### src/rtl/exec_pkg.sv
// Shared types and instruction field positions for the exec unit.
package exec_pkg;

  typedef enum logic [3:0] {
    OP_ADD   = 4'd0,
    OP_SUB   = 4'd1,
    OP_AND   = 4'd2,
    OP_OR    = 4'd3,
    OP_LI    = 4'd4,
    OP_LOAD  = 4'd5,
    OP_STORE = 4'd6,
    OP_JR    = 4'd7,
    OP_HALT  = 4'd15
  } op_e;

  typedef enum logic [2:0] {
    ST_BOOT,
    ST_EXEC,
    ST_MEM_WAIT,
    ST_REDIRECT,
    ST_HALT
  } state_e;

  // Field positions of the register-format instruction (bit 12 set).
  localparam int unsigned FMT_BIT = 12;
  localparam int unsigned OP_HI   = 11;
  localparam int unsigned OP_LO   = 8;
  localparam int unsigned RD_HI   = 7;
  localparam int unsigned RD_LO   = 6;
  localparam int unsigned RS_HI   = 5;
  localparam int unsigned RS_LO   = 4;
  localparam int unsigned IMM_HI  = 5;
  localparam int unsigned IMM_LO  = 0;

endpackage

### src/rtl/exec_regfile.sv
// Four-entry register file: two asynchronous read ports, one write port.
module exec_regfile #(
  parameter int unsigned I_WIDTH = 13
) (
  input  logic               clk,
  input  logic               rst_n,
  input  logic [1:0]         raddr_a,
  output logic [I_WIDTH-1:0] rdata_a,
  input  logic [1:0]         raddr_b,
  output logic [I_WIDTH-1:0] rdata_b,
  input  logic               we,
  input  logic [1:0]         waddr,
  input  logic [I_WIDTH-1:0] wdata
);

  logic [I_WIDTH-1:0] regs [4];

  // Register storage: cleared on reset, single write per cycle.
  always_ff @(posedge clk or negedge rst_n) begin
    if (!rst_n) begin
      for (int unsigned i = 0; i < 4; i++) regs[i] <= '0;
    end else if (we) begin
      regs[waddr] <= wdata;
    end
  end

  assign rdata_a = regs[raddr_a];
  assign rdata_b = regs[raddr_b];

endmodule

### src/rtl/exec_unit.sv
// In-order execute stage: consumes the fetch queue head, runs ALU ops,
// issues single-outstanding loads/stores and redirects fetch when needed.
module exec_unit
  import exec_pkg::*;
#(
  parameter int unsigned I_WIDTH = 13,
  parameter int unsigned A_WIDTH = 10,
  parameter int unsigned O_WIDTH = 5
) (
  input  logic               clk,
  input  logic               rst_n,
  input  logic [I_WIDTH-1:0] instruction_data_i,
  input  logic [A_WIDTH-1:0] instruction_addr_i,
  input  logic               instruction_valid_i,
  output logic               dequeue_o,
  output logic               restart_o,
  output logic [A_WIDTH-1:0] restart_addr_o,
  output logic               load_store_valid_o,
  output logic               store_en_o,
  output logic [A_WIDTH-1:0] load_store_addr_o,
  output logic [I_WIDTH-1:0] store_data_o,
  input  logic [I_WIDTH-1:0] load_data_i,
  input  logic               load_data_valid_i,
  output logic               halted_o,
  output logic [15:0]        retired_count_o
);

  state_e             state_q, state_d;
  logic [A_WIDTH-1:0] pc_q;
  logic [1:0]         rd_q;
  logic               halted_q;
  logic [15:0]        count_q;

  logic               is_bz;
  op_e                op;
  logic [1:0]         rd_idx, rs_idx, rb_idx;
  logic [I_WIDTH-1:0] ra_val, rb_val, alu_res;

  logic               we;
  logic [1:0]         waddr;
  logic [I_WIDTH-1:0] wdata;
  logic               retire, latch, set_halt;

  assign is_bz  = ~instruction_data_i[FMT_BIT];
  assign op     = op_e'(instruction_data_i[OP_HI:OP_LO]);
  assign rd_idx = instruction_data_i[RD_HI:RD_LO];
  assign rs_idx = instruction_data_i[RS_HI:RS_LO];
  // The BZ source register sits directly above the branch offset.
  assign rb_idx = is_bz ? instruction_data_i[O_WIDTH +: 2] : rs_idx;

  exec_regfile #(.I_WIDTH(I_WIDTH)) u_regfile (
    .clk     (clk),
    .rst_n   (rst_n),
    .raddr_a (rd_idx),
    .rdata_a (ra_val),
    .raddr_b (rb_idx),
    .rdata_b (rb_val),
    .we      (we),
    .waddr   (waddr),
    .wdata   (wdata)
  );

  // ALU: two-operand ops rd <= rd op rs, LI loads the zero-extended immediate.
  always_comb begin
    case (op)
      OP_ADD:  alu_res = ra_val + rb_val;
      OP_SUB:  alu_res = ra_val - rb_val;
      OP_AND:  alu_res = ra_val & rb_val;
      OP_OR:   alu_res = ra_val | rb_val;
      OP_LI:   alu_res = I_WIDTH'(instruction_data_i[IMM_HI:IMM_LO]);
      default: alu_res = '0;
    endcase
  end

  // Control decode: combinational strobes, next state and bookkeeping enables.
  always_comb begin
    dequeue_o          = 1'b0;
    restart_o          = 1'b0;
    restart_addr_o     = '0;
    load_store_valid_o = 1'b0;
    store_en_o         = 1'b0;
    load_store_addr_o  = '0;
    store_data_o       = '0;
    we                 = 1'b0;
    waddr              = rd_idx;
    wdata              = alu_res;
    state_d            = state_q;
    retire             = 1'b0;
    latch              = 1'b0;
    set_halt           = 1'b0;
    // Strobes are held low for the whole reset, including the BOOT restart.
    if (rst_n) begin
      case (state_q)
        ST_BOOT: begin
          restart_o = 1'b1;
          state_d   = ST_EXEC;
        end
        ST_EXEC: begin
          if (instruction_valid_i) begin
            if (is_bz) begin
              retire = 1'b1;
              if (rb_val == '0) begin
                dequeue_o = 1'b1;
              end else begin
                restart_o      = 1'b1;
                restart_addr_o = instruction_addr_i + A_WIDTH'(1);
              end
            end else begin
              case (op)
                OP_ADD, OP_SUB, OP_AND, OP_OR, OP_LI: begin
                  we        = 1'b1;
                  dequeue_o = 1'b1;
                  retire    = 1'b1;
                end
                OP_LOAD: begin
                  load_store_valid_o = 1'b1;
                  load_store_addr_o  = rb_val[A_WIDTH-1:0];
                  latch              = 1'b1;
                  state_d            = ST_MEM_WAIT;
                end
                OP_STORE: begin
                  load_store_valid_o = 1'b1;
                  store_en_o         = 1'b1;
                  load_store_addr_o  = ra_val[A_WIDTH-1:0];
                  store_data_o       = rb_val;
                  latch              = 1'b1;
                  retire             = 1'b1;
                  state_d            = ST_REDIRECT;
                end
                OP_JR: begin
                  restart_o      = 1'b1;
                  restart_addr_o = rb_val[A_WIDTH-1:0];
                  retire         = 1'b1;
                end
                OP_HALT: begin
                  dequeue_o = 1'b1;
                  retire    = 1'b1;
                  set_halt  = 1'b1;
                  state_d   = ST_HALT;
                end
                default: begin
                  dequeue_o = 1'b1;
                  retire    = 1'b1;
                end
              endcase
            end
          end
        end
        ST_MEM_WAIT: begin
          if (load_data_valid_i) begin
            we      = 1'b1;
            waddr   = rd_q;
            wdata   = load_data_i;
            retire  = 1'b1;
            state_d = ST_REDIRECT;
          end
        end
        ST_REDIRECT: begin
          restart_o      = 1'b1;
          restart_addr_o = pc_q + A_WIDTH'(1);
          state_d        = ST_EXEC;
        end
        ST_HALT: ;
        default: state_d = ST_BOOT;
      endcase
    end
  end

  // State, issue-time PC/rd capture, halt flag and retire counter.
  always_ff @(posedge clk or negedge rst_n) begin
    if (!rst_n) begin
      state_q  <= ST_BOOT;
      pc_q     <= '0;
      rd_q     <= '0;
      halted_q <= 1'b0;
      count_q  <= '0;
    end else begin
      state_q <= state_d;
      if (latch) begin
        pc_q <= instruction_addr_i;
        rd_q <= rd_idx;
      end
      if (set_halt) halted_q <= 1'b1;
      if (retire) count_q <= count_q + 16'd1;
    end
  end

  assign halted_o        = halted_q;
  assign retired_count_o = count_q;

endmodule

### config.mk
export PLATFORM = asap7
export DESIGN_NAME = exec_unit
export DESIGN_NICKNAME = d
export VERILOG_FILES = /design/src/rtl/exec_pkg.sv /design/src/rtl/exec_regfile.sv /design/src/rtl/exec_unit.sv
export SDC_FILE = /design/constraint.sdc
export NUM_CORES = 1
export LEC_CHECK = 0
export ABC_AREA = 1
export BUFFER_PORTS_ARGS = -buffer_cell BUFx2_ASAP7_75t_R
export CAP_MARGIN = 20
export CORE_MARGIN = 2
export CORE_UTILIZATION = 65
export CORNER = BC
export CTS_BUF_LIST = BUFx16f_ASAP7_75t_R
export CTS_CLUSTER_SIZE = 20
export DETAILED_ROUTE_END_ITERATION = 6
export PLACE_DENSITY = 0.91
export SYNTH_ARGS = -nofsm -noshare
export SYNTH_HDL_FRONTEND = slang
export SYNTH_HIERARCHICAL = 1
export SYNTH_MINIMUM_KEEP_SIZE = 0
export SYNTH_SLANG_ARGS = --single-unit
### constraint.sdc
# times in ps, capacitances in fF
create_clock -name clk -period 1320 [get_ports clk]
set_input_delay 66 -clock clk [delete_from_list [all_inputs] [get_ports clk]]
set_output_delay 66 -clock clk [all_outputs]
set_load 1 [all_outputs]
==> results of run 1 <==
==> layout make-up <==
type / count / area [µm²]
inverter: 166 / 7.60
clock inverter: 7 / 1.02
fill: 971 / 52.6
clock buffer: 9 / 2.89
tie: 84 / 3.67
timing repair buffer: 95 / 6.95
sequential: 84 / 31.8
tap: 102 / 2.97
multi-input combinational: 776 / 83.8
==> state kept, by name (all words and copies together) (netlist names) <==
signal,flops
u_regfile/regs,52
rd_q,2
halted_o,1
state_q,3
retired_count_o,16
pc_q,10
==> placed cells by master (no fill, tap or decap), types with 2 or more instances in the layout <==
| cell | count |
|---|---|
| NOR2x1 | 197 |
| OAI21x1 | 161 |
| INVx1 | 150 |
| BUFx2 | 93 |
| DFFASRHQNx1 | 84 |
| TIEHIx1 | 84 |
| NAND2x1 | 77 |
| AO21x1 | 54 |
| AOI21x1 | 43 |
| AND3x1 | 40 |
| NAND3x1 | 36 |
| XOR2x2 | 30 |
| AO32x1 | 28 |
| AND2x2 | 21 |
| INVx2 | 14 |
| NOR2x2 | 12 |
| OA21x2 | 12 |
| NAND2x2 | 11 |
| AOI211x1 | 9 |
| BUFx16f | 9 |
| XNOR2x2 | 6 |
| OR2x2 | 6 |
| OR5x1 | 4 |
| INVx4 | 4 |
| NOR3x1 | 3 |
| OA211x2 | 3 |
| OR4x1 | 3 |
| MAJx2 | 2 |
| OAI22x1 | 2 |
| AO221x1 | 2 |
| OR3x1 | 2 |
| AND4x1 | 2 |
| FAx1 | 2 |
| INVx3 | 2 |
| CKINVDCx5p33 | 2 |
| BUFx3 | 2 |
==> stage by stage <==
stage / cells / total power (W) / util (%) / area (µm²)
finish: 1323 / 0.000467 / 72.8 / 141
global route: 1323 / 0.000481 / 72.8 / 141
CTS: 1323 / 0.000466 / 72.8 / 141
detailed placement: 1307 / 0.000356 / 70.8 / 137
global placement: 1307 / 0.000353 / 70.8 / 137
floorplan: 1170 / 0.000331 / - / 133
==> how the worst max path moves through the flow <==
| stage | start | end | slack (ps) | cells past startpoint |
|---|---|---|---|---|
| floorplan | instruction_data_i[12] | u_regfile/regs[31] | 833 | 25 |
| global placement | instruction_data_i[12] | u_regfile/regs[5] | 702 | 21 |
| detailed placement | instruction_data_i[12] | u_regfile/regs[5] | 694 | 21 |
| CTS | instruction_data_i[12] | restart_addr_o[1] | 702 | 17 |
| global route | instruction_data_i[12] | restart_addr_o[1] | 675 | 17 |
| finish | instruction_data_i[12] | restart_addr_o[1] | 685 | 17 |
==> routing by layer <==
metal	vias to the layer above	part of all wire [%]	wire length [µm]
M1	3712	-	-
M2	5380	32	929
M3	743	53	1540
M4	94	12	363
M5	2	3.1	90
M6	0	0.068	2
M7	-	0	0
==> critical path: stages <==
cell	delay [ps]
BUFx2	18
INVx1	28
AO21x1	100
INVx4	66
NOR2x1	20
NOR2x1	11
NOR2x1	35
NOR2x1	25
NAND2x2	15
NOR2x2	17
AND5x1	37
NAND2x1	21
AND2x2	26
AO32x1	24
NAND2x1	10
AOI21x1	8
BUFx2	15
==> cell usage after synthesis (2+ instances only) <==
master and n:
OAI21x1 161, BUFx2 22, AO32x1 28, BUFx6f 16, OR3x1 2, XOR2x2 30
NAND2x2 11, NOR3x1 3, BUFx4f 5, AO221x1 2, AOI21x1 43, OR2x2 6
FAx1 2, NOR2x2 12, AO21x1 55, INVx1 150, OA21x2 12, OAI22x1 2
BUFx3 13, OA211x2 3, AND3x1 40, NAND2x1 77, INVx4 3, AOI211x1 9
BUFx12f 3, AND4x1 2, NOR2x1 197, MAJx2 2, OR4x1 3, NAND3x1 36
OR5x1 4, AND2x2 21, INVx2 12, TIEHIx1 2, XNOR2x2 6, DFFASRHQNx1 84
==> power groups by stage <==
| stage | Sequential (W) | Combinational (W) | Clock [W] |
|---|---|---|---|
| after detailed placement | 0.000130 | 0.000226 | 0 |
| after global placement | 0.000130 | 0.000223 | 0 |
| after CTS | 0.000129 | 0.000227 | 0.000110 |
| final | 0.000129 | 0.000228 | 0.000110 |
| after global routing | 0.000131 | 0.000238 | 0.000113 |
| after floorplan | 0.000127 | 0.000204 | 0 |
==> cell families after synthesis <==
| kind of cell | share of synthesized area [%] |
|---|---|
| compound gates | 28.0 |
| xor+xnor | 4.58 |
| fa+ha+maj | 0.516 |
| buf+inv | 10.9 |
| flops | 24.5 |
| other cells | 0.0673 |
| simple gates | 31.4 |
==> results.sh, run 1 <==
export IMPL_arrival_ps=569
export IMPL_netlist_instances=1088
export IMPL_grtUsagem3_pct=24.1
export IMPL_regToRegSetupSlack_ps=887
export IMPL_reg2regPathDepth=8
export IMPL_wire_per_inst_um=2.21
export IMPL_setup_viol=0
export IMPL_gp_congestion=0.631
export IMPL_cp_required_ps=1254
export IMPL_cts_resized=0
export IMPL_grt_use_m2_pct=23.6
export IMPL_end_kind="output port"
export IMPL_power_frac_clock_pct=23.5
export IMPL_drive_gt1_share_pct=19.1
export IMPL_wl_mm=2.93
export IMPL_ys_types=45
export IMPL_clk_pin_slew_ps=12
export IMPL_worst_slew_pin_slew_ps=227
export IMPL_worst_ir_drop_vdd_v=0.00124
export IMPL_syn_area_per_cell_um2=0.119
export IMPL_hold_class="in2reg"
export IMPL_detail_route_first_pass_iterations=4
export IMPL_p_comb_share_pct=48.8
export IMPL_cp_start_kind="input pin"
export IMPL_ys_ff_latch=84
export IMPL_nets=1258
export IMPL_r2r_end="u_regfile/regs[32]"
export IMPL_grtUsageTotal_pct=10.8
export IMPL_min_to="pc_q[2]"
export IMPL_via_per_inst=7.51
export IMPL_grt_start_max_net_pins=60
export IMPL_use_m4_pct=2.18
export IMPL_hold_buffers=0
export IMPL_ant_nets=0
export IMPL_cts_tree="built"
export IMPL_post_dp_hpwl_mm=2.20
export IMPL_drcViolationCount=0
export IMPL_critPathMaxFanout=27
export IMPL_yosys_warnings=33
export IMPL_hold_depth=2
export IMPL_synth_seq_area_share_pct=24.5
export IMPL_fin_ws_ps=685
export IMPL_p_leak_nw=76.2
export IMPL_clock_skew_ps=4.50
export IMPL_clock_sinks=84
export IMPL_core_region_area_um2=193
export IMPL_drt_initial_drc_count=264
export IMPL_hold_viol_final=0
export IMPL_syn_area_um2=130
export IMPL_power_density_nw_per_um2=3320
export IMPL_async_flop_share_pct=100
export IMPL_holdWs_ps=41.3
export IMPL_overflow=0
export IMPL_synth_flop_cell="DFFASRHQNx1"
export IMPL_maxSlewViolCount=0
export IMPL_maxCapViolCount=0
export IMPL_p_int_w=0.000259
export IMPL_clk_path_buf_depth=2
export IMPL_h_tree_depth=3
export IMPL_finalCriticalPeriod_ps=635
export IMPL_sw_frac_of_total_pct=44.5
export IMPL_hold_start="instruction_addr_i[2]"
export IMPL_cts_root_buf="BUFx16f"
export IMPL_dpl_worst_slack_ps=694
export IMPL_fp_dieArea_um2=329
export IMPL_grt_setup_unrepaired="false"
export IMPL_vias=9931
export IMPL_fmax_mhz=1570
export IMPL_min_period_over_period_pct=48.1
export IMPL_synth_area_leaders="DFFASRHQNx1 25%, OAI21x1 14%, NOR2x1 13%, NAND2x1 5.2%, INVx1 5.1%"
export IMPL_io_buffer_count=93
export IMPL_initial_core_util_pct=67.2
export IMPL_clk_latency_ps=39
export IMPL_rows=51
export IMPL_grt_busiest_layer="M3"
export IMPL_grt_pass1_vias=9096
export IMPL_tns_ps=0
export IMPL_n_antenna_cell=0
export IMPL_dieWidth_um=18.1
export IMPL_status="complete, no violations"
export IMPL_grt_pass1_wl_mm=4.65
export IMPL_r2r_start="state_q[2]"
export IMPL_cts_setup_buffers=0
export IMPL_synthToLayoutAreaGrowth_pct=8.33
export IMPL_die_h_um=18.1
export IMPL_critPathKind="in2out"
export IMPL_p_sw_w=0.000208
export IMPL_seqPwrFrac_pct=27.7
export IMPL_synth_top_area_share_pct=24.5
export IMPL_synth_area_leader_cell="DFFASRHQNx1"
export IMPL_relSlewSlack_pct=29.0
export IMPL_ios=94
export IMPL_cts_made_buffers=9
No activity file was read; power rests on OpenSTA's default activity.
==> run 2: changes to the inputs <==
CORE_UTILIZATION = 55   (was 65)
PLACE_DENSITY = 0.82   (was 0.91)
clock period = 550 ps   (was 1320 ps; I/O delays follow)
==> results.sh, run 2 (synthesis results as in run 1) <==
export IMPL_status="complete, no violations"
export IMPL_grtUsageTotal_pct=9.41
export IMPL_io_buffer_count=93
export IMPL_fillerInstances=1200
export IMPL_m2_length_um=953
export IMPL_nets=1263
export IMPL_fin_cells=1338
export IMPL_design_area_um2=142
export IMPL_wl_mm=2.93
export IMPL_drcViolationCount=0
export IMPL_largest_reg_flops=52
export IMPL_register_area_um2=31.8
export IMPL_clock_sinks=84
export IMPL_r2r_start="u_regfile/regs[0]"
export IMPL_power_density_nw_per_um2=7990
export IMPL_h_tree_depth=3
export IMPL_clk_latency_ps=39
export IMPL_grt_pass1_vias=8997
export IMPL_cp_required_ps=571
export IMPL_ios=94
export IMPL_drive_gt1_share_pct=19.4
export IMPL_synthToLayoutAreaGrowth_pct=9.15
export IMPL_regToRegSetupSlack_ps=156
export IMPL_placedCellCount=1321
export IMPL_fp_dieArea_um2=375
export IMPL_vias=9767
export IMPL_cp_start_kind="input pin"
export IMPL_critPathKind="in2reg"
export IMPL_overflow=0
export IMPL_clk_pin_slew_ps=11
export IMPL_gp_congestion=0.581
export IMPL_rows=56
export IMPL_dieWidth_um=19.4
export IMPL_grt_start_max_net_pins=64
export IMPL_setup_viol=0
export IMPL_placed_area_um2=137
export IMPL_finalPower_w=0.00113
export IMPL_wl_m4_um=346
export IMPL_r2r_end="u_regfile/regs[5]"
export IMPL_top_register="u_regfile/regs"
export IMPL_worst_slew_pin_slew_ps=162
export IMPL_min_period_over_period_pct=84.1
export IMPL_cts_made_buffers=9
export IMPL_arrival_ps=484
export IMPL_critPathMaxFanout=26
export IMPL_wire_per_inst_um=2.19
export IMPL_hold_class="in2async"
export IMPL_clk_path_buf_depth=2
export IMPL_finalCriticalPeriod_ps=463
export IMPL_fmax_mhz=2160
export IMPL_core_region_area_um2=231
export IMPL_multi_input_area_um2=83.8
export IMPL_final_common_cell="NOR2x1"
export IMPL_worst_ir_drop_vdd_v=0.00303
export IMPL_layout_common_cells="197 x NOR2x1, 161 x OAI21x1, 150 x INVx1"
export IMPL_top_layer="M5"
export IMPL_grt_setup_unrepaired="false"
export IMPL_via_per_inst=7.30
export IMPL_clock_skew_ps=3.82
export IMPL_detail_route_first_pass_iterations=4
export IMPL_p_leak_nw=76.7
export IMPL_post_dp_hpwl_mm=2.22
export IMPL_reg2regPathDepth=17
export IMPL_wl_m3_mm=1.54
export IMPL_cts_resized=0
export IMPL_hold_viol_final=0
export IMPL_end_kind="register"
export IMPL_tns_ps=0
export IMPL_maxSlewViolCount=0
export IMPL_maxCapViolCount=0
export IMPL_drt_initial_drc_count=199
export IMPL_relSlewSlack_pct=49.3
export IMPL_cts_tree="built"
export IMPL_initial_core_util_pct=56.2
export IMPL_ant_nets=0
export IMPL_die_h_um=19.4
export IMPL_grt_pass1_wl_mm=4.59
export IMPL_n_antenna_cell=0
export IMPL_cts_root_buf="BUFx16f"
==> run 2: power breakdown <==
part | switching [W] | leakage [nW] | internal (W)
Combinational | 0.000327 | 64.1 | 0.000218
Sequential | 0.0000623 | 9.00 | 0.000247
Clock | 0.000118 | 3.58 | 0.000160
Total | 0.000508 | 76.7 | 0.000625
==> run 2: worst max-delay path by stage <==
stage / startpoint / end / slack (ps) / cells past startpoint
after CTS: instruction_data_i[12] / u_regfile/regs[5] / 101 / 21
after detailed placement: instruction_data_i[12] / u_regfile/regs[5] / 64 / 21
after global placement: instruction_data_i[12] / u_regfile/regs[5] / 69 / 21
after floorplan: instruction_data_i[12] / u_regfile/regs[31] / 102 / 25
final: instruction_data_i[12] / u_regfile/regs[5] / 87 / 21
after global routing: instruction_data_i[12] / u_regfile/regs[38] / 79 / 23
==> run 2: what timing repair did <==
action	CTS	global route
hold buffers	0	1
setup buffers	0	0
hold endpoints to repair	0	1
==> run 2: through the flow <==
stage                     worst slack, ps  utilization [%]  hold WS [ps]
final                                87.2             61.4          2.79
after global routing                 78.6             61.4          2.11
after CTS                             101             61.3         0.319
after detailed placement             63.5             59.5          43.5
after global placement               69.2             59.5          43.0
after floorplan                       102                -          10.6
==> run 2: cell type report <==
cell class / instances / share of cell area (%)
flip-flops and latches: 84 / 22.5
repair buffers: 100 / 5.20
multi-input cells: 776 / 59.1
inverters: 166 / 5.36
clock buffers: 9 / 2.04
tie cells: 84 / 2.59
clock inverters: 7 / 0.967
well taps: 112 / 2.30
==> run 2: metal layers <==
layer | vias to the layer above | global-route usage [%]
M1 | 3722 | -
M2 | 5283 | 20.7
M3 | 673 | 20.8
M4 | 89 | 1.71
M5 | 0 | 2.08
M6 | 0 | 0
M7 | - | 0
==> run 2: critical path: stages <==
cell and delay (ps):
BUFx2 18, INVx1 29, AO21x1 26, BUFx3 41, OAI21x1 14, NOR2x1 11
NOR2x1 29, NAND2x1 21, XNOR2x2 29, FAx1 27, INVx1 15, FAx1 27
INVx1 19, AOI21x1 17, OAI21x1 13, XOR2x2 27, AOI211x1 14, NOR2x1 12
AO21x1 21, INVx1 16, OAI21x1 12
==> run 3: changes to the inputs <==
ABC_AREA = 0   (was 1)
CORE_UTILIZATION = 54   (was 55)
clock period = 410 ps   (was 550 ps; I/O delays follow)
==> results.sh, run 3 <==
export IMPL_grt_start_max_net_pins=89
export IMPL_clk_pin_slew_ps=12
export IMPL_ys_ff_latch=84
export IMPL_hold_class="in2reg"
export IMPL_overflow=0
export IMPL_drcViolationCount=0
export IMPL_largest_reg_flops=52
export IMPL_p_int_w=0.00139
export IMPL_clock_skew_ps=4.26
export IMPL_clock_sinks=84
export IMPL_r2r_start="u_regfile/regs[14]"
export IMPL_sw_frac_of_total_pct=37.4
export IMPL_status="complete, no violations"
export IMPL_syn_area_per_cell_um2=0.125
export IMPL_initial_core_util_pct=55.3
export IMPL_io_buffer_count=93
export IMPL_rows=50
export IMPL_grtUsageTotal_pct=9.61
export IMPL_hold_depth=2
export IMPL_final_common_cell="AO21x1"
export IMPL_layout_common_cells="117 x AO21x1, 100 x BUFx2, 94 x INVx1"
export IMPL_clk_path_buf_depth=2
export IMPL_n_antenna_cell=0
export IMPL_clk_latency_ps=39
export IMPL_ant_nets=0
export IMPL_power_density_nw_per_um2=18000
export IMPL_arrival_ps=440
export IMPL_end_kind="register"
export IMPL_synth_seq_area_share_pct=31.1
export IMPL_maxSlewViolCount=0
export IMPL_wl_m3_mm=1.30
export IMPL_cts_root_buf="BUFx16f"
export IMPL_yosys_warnings=33
export IMPL_dieWidth_um=17.8
export IMPL_synth_flop_cell="DFFASRHQNx1"
export IMPL_power_frac_clock_pct=15.9
export IMPL_relSlewSlack_pct=35.0
export IMPL_gp_congestion=0.605
export IMPL_cp_start_kind="input pin"
export IMPL_finalCriticalPeriod_ps=409
export IMPL_seqPwrFrac_pct=25.6
export IMPL_syn_area_um2=102
export IMPL_cts_tree="built"
export IMPL_cp_required_ps=441
export IMPL_drive_gt1_share_pct=38.2
export IMPL_min_period_over_period_pct=99.8
export IMPL_r2r_end="u_regfile/regs[48]"
export IMPL_top_register="u_regfile/regs"
export IMPL_maxCapViolCount=0
export IMPL_die_h_um=17.8
export IMPL_synth_top_area_share_pct=31.1
export IMPL_drt_initial_drc_count=224
export IMPL_detail_route_first_pass_iterations=4
export IMPL_grt_pass1_vias=7549
export IMPL_wl_mm=2.62
export IMPL_netlist_instances=820
export IMPL_setup_viol=0
export IMPL_hold_start="instruction_addr_i[0]"
export IMPL_p_comb_share_pct=58.4
export IMPL_synth_area_leader_cell="DFFASRHQNx1"
export IMPL_post_synth_top_count_cell="AO21x1"
export IMPL_p_sw_w=0.000830
export IMPL_critPathMaxFanout=6
export IMPL_reg2regPathDepth=17
export IMPL_via_per_inst=7.78
export IMPL_hold_viol_final=0
export IMPL_utilization_pct=66.8
export IMPL_nets=1083
export IMPL_synthToLayoutAreaGrowth_pct=20.8
export IMPL_synth_common_cells="124 x AO21x1, 95 x INVx1, 84 x DFFASRHQNx1"
export IMPL_async_flop_share_pct=100
export IMPL_core_region_area_um2=185
export IMPL_critPathKind="in2reg"
export IMPL_m2_length_um=871
export IMPL_synth_area_leaders="DFFASRHQNx1 31%, AO21x1 11%, XNOR2x2 5.5%, NOR2x1 5.3%, INVx1 4.1%"
export IMPL_cts_made_buffers=9
export IMPL_h_tree_depth=3
export IMPL_wire_per_inst_um=2.29
export IMPL_worst_slew_pin_slew_ps=208
export IMPL_wl_m4_um=357
export IMPL_vias=8911
export IMPL_regToRegSetupSlack_ps=6
export IMPL_tns_ps=0
export IMPL_p_leak_nw=73.2
export IMPL_fmax_mhz=2440
export IMPL_grt_setup_unrepaired="true"
export IMPL_ios=94
export IMPL_fp_dieArea_um2=316
export IMPL_finalPower_w=0.00222
export IMPL_worst_ir_drop_vdd_v=0.00491
export IMPL_grt_pass1_wl_mm=4.00
export IMPL_post_dp_hpwl_mm=1.95
export IMPL_ys_types=37
export IMPL_min_to="pc_q[0]"
run 3: cell type report:
cell class | instances | area [µm²]
inverters | 99 | 4.42
fillers | 969 | 61.5
multi-input cells | 578 | 61.4
flip-flops and latches | 84 | 31.8
tie cells | 84 | 3.67
repair buffers | 185 | 15.7
well taps | 100 | 2.92
clock buffers | 9 | 2.89
clock inverters | 7 | 0.816
run 3: logic make-up (layout without fill, tap and decap cells):
family	count (synthesis)	after routing	share of synthesized area, %
compound gates	270	270	28.5
xor+xnor	53	53	8.34
fa+ha+maj	10	10	1.42
buf+inv	156	300	8.98
flops	84	84	31.1
other cells	2	84	0.0854
simple gates	245	245	21.6
run 3: worst max path at each step:
| stage | start | to |
|---|---|---|
| after CTS | instruction_data_i[12] | u_regfile/regs[22] |
| after global placement | instruction_data_i[12] | u_regfile/regs[51] |
| after detailed placement | instruction_data_i[12] | u_regfile/regs[51] |
| final | instruction_data_i[12] | u_regfile/regs[51] |
| after floorplan | instruction_data_i[12] | u_regfile/regs[48] |
| after global routing | instruction_data_i[12] | u_regfile/regs[51] |
run 3: power by group through the flow:
stage / combinational, W / sequential [W] / clock [W]
after floorplan: 0.00100 / 0.000561 / 0
after global placement: 0.00124 / 0.000570 / 0
after detailed placement: 0.00125 / 0.000572 / 0
after CTS: 0.00127 / 0.000567 / 0.000354
after global routing: 0.00134 / 0.000576 / 0.000364
final: 0.00130 / 0.000569 / 0.000354
run 3: stage by stage:
| step | worst slack [ps] | hold slack, ps | instances | area, µm² |
|---|---|---|---|---|
| final | 0.739 | 0.511 | 1146 | 124 |
| after global routing | -5.47 | 0.0570 | 1146 | 124 |
| after CTS | -0.563 | 0.275 | 1142 | 123 |
| after detailed placement | -44.1 | 39.4 | 1112 | 118 |
| after global placement | -40.8 | 38.8 | 1112 | 118 |
| after floorplan | -25.1 | 3.60 | 902 | 106 |
run 3: repair_timing:
| action | CTS | global route |
|---|---|---|
| resized for setup | 13 | 6 |
| setup endpoints to repair | 18 | 21 |
| pin swaps | 15 | 24 |
| setup buffers | 6 | 4 |
| endpoints found under the hold margin | 8 | 7 |
| hold buffers | 8 | 1 |
run 3: critical path: stages:
cell and delay (ps):
BUFx12f 10, AND2x4 13, AO21x2 15, BUFx6f 14, BUFx6f 13, BUFx6f 13
NAND2x1 5, OA211x2 25, AO21x1 18, OR5x1 33, OR4x1 34, OA21x2 20
XNOR2x1 19, XOR2x2 24, AO32x1 22, AO21x1 18, AO32x1 27, XNOR2x1 16
AO222x2 34, OR4x1 26, OA21x2 13
run 3: metal layers:
layer	vias to the layer above	part of all wire (%)	track usage, %
M1	3220	-	-
M2	4788	33	22.2
M3	819	50	19.7
M4	84	14	2.04
M5	0	3.5	2.56
M6	0	0	0
M7	-	0	0
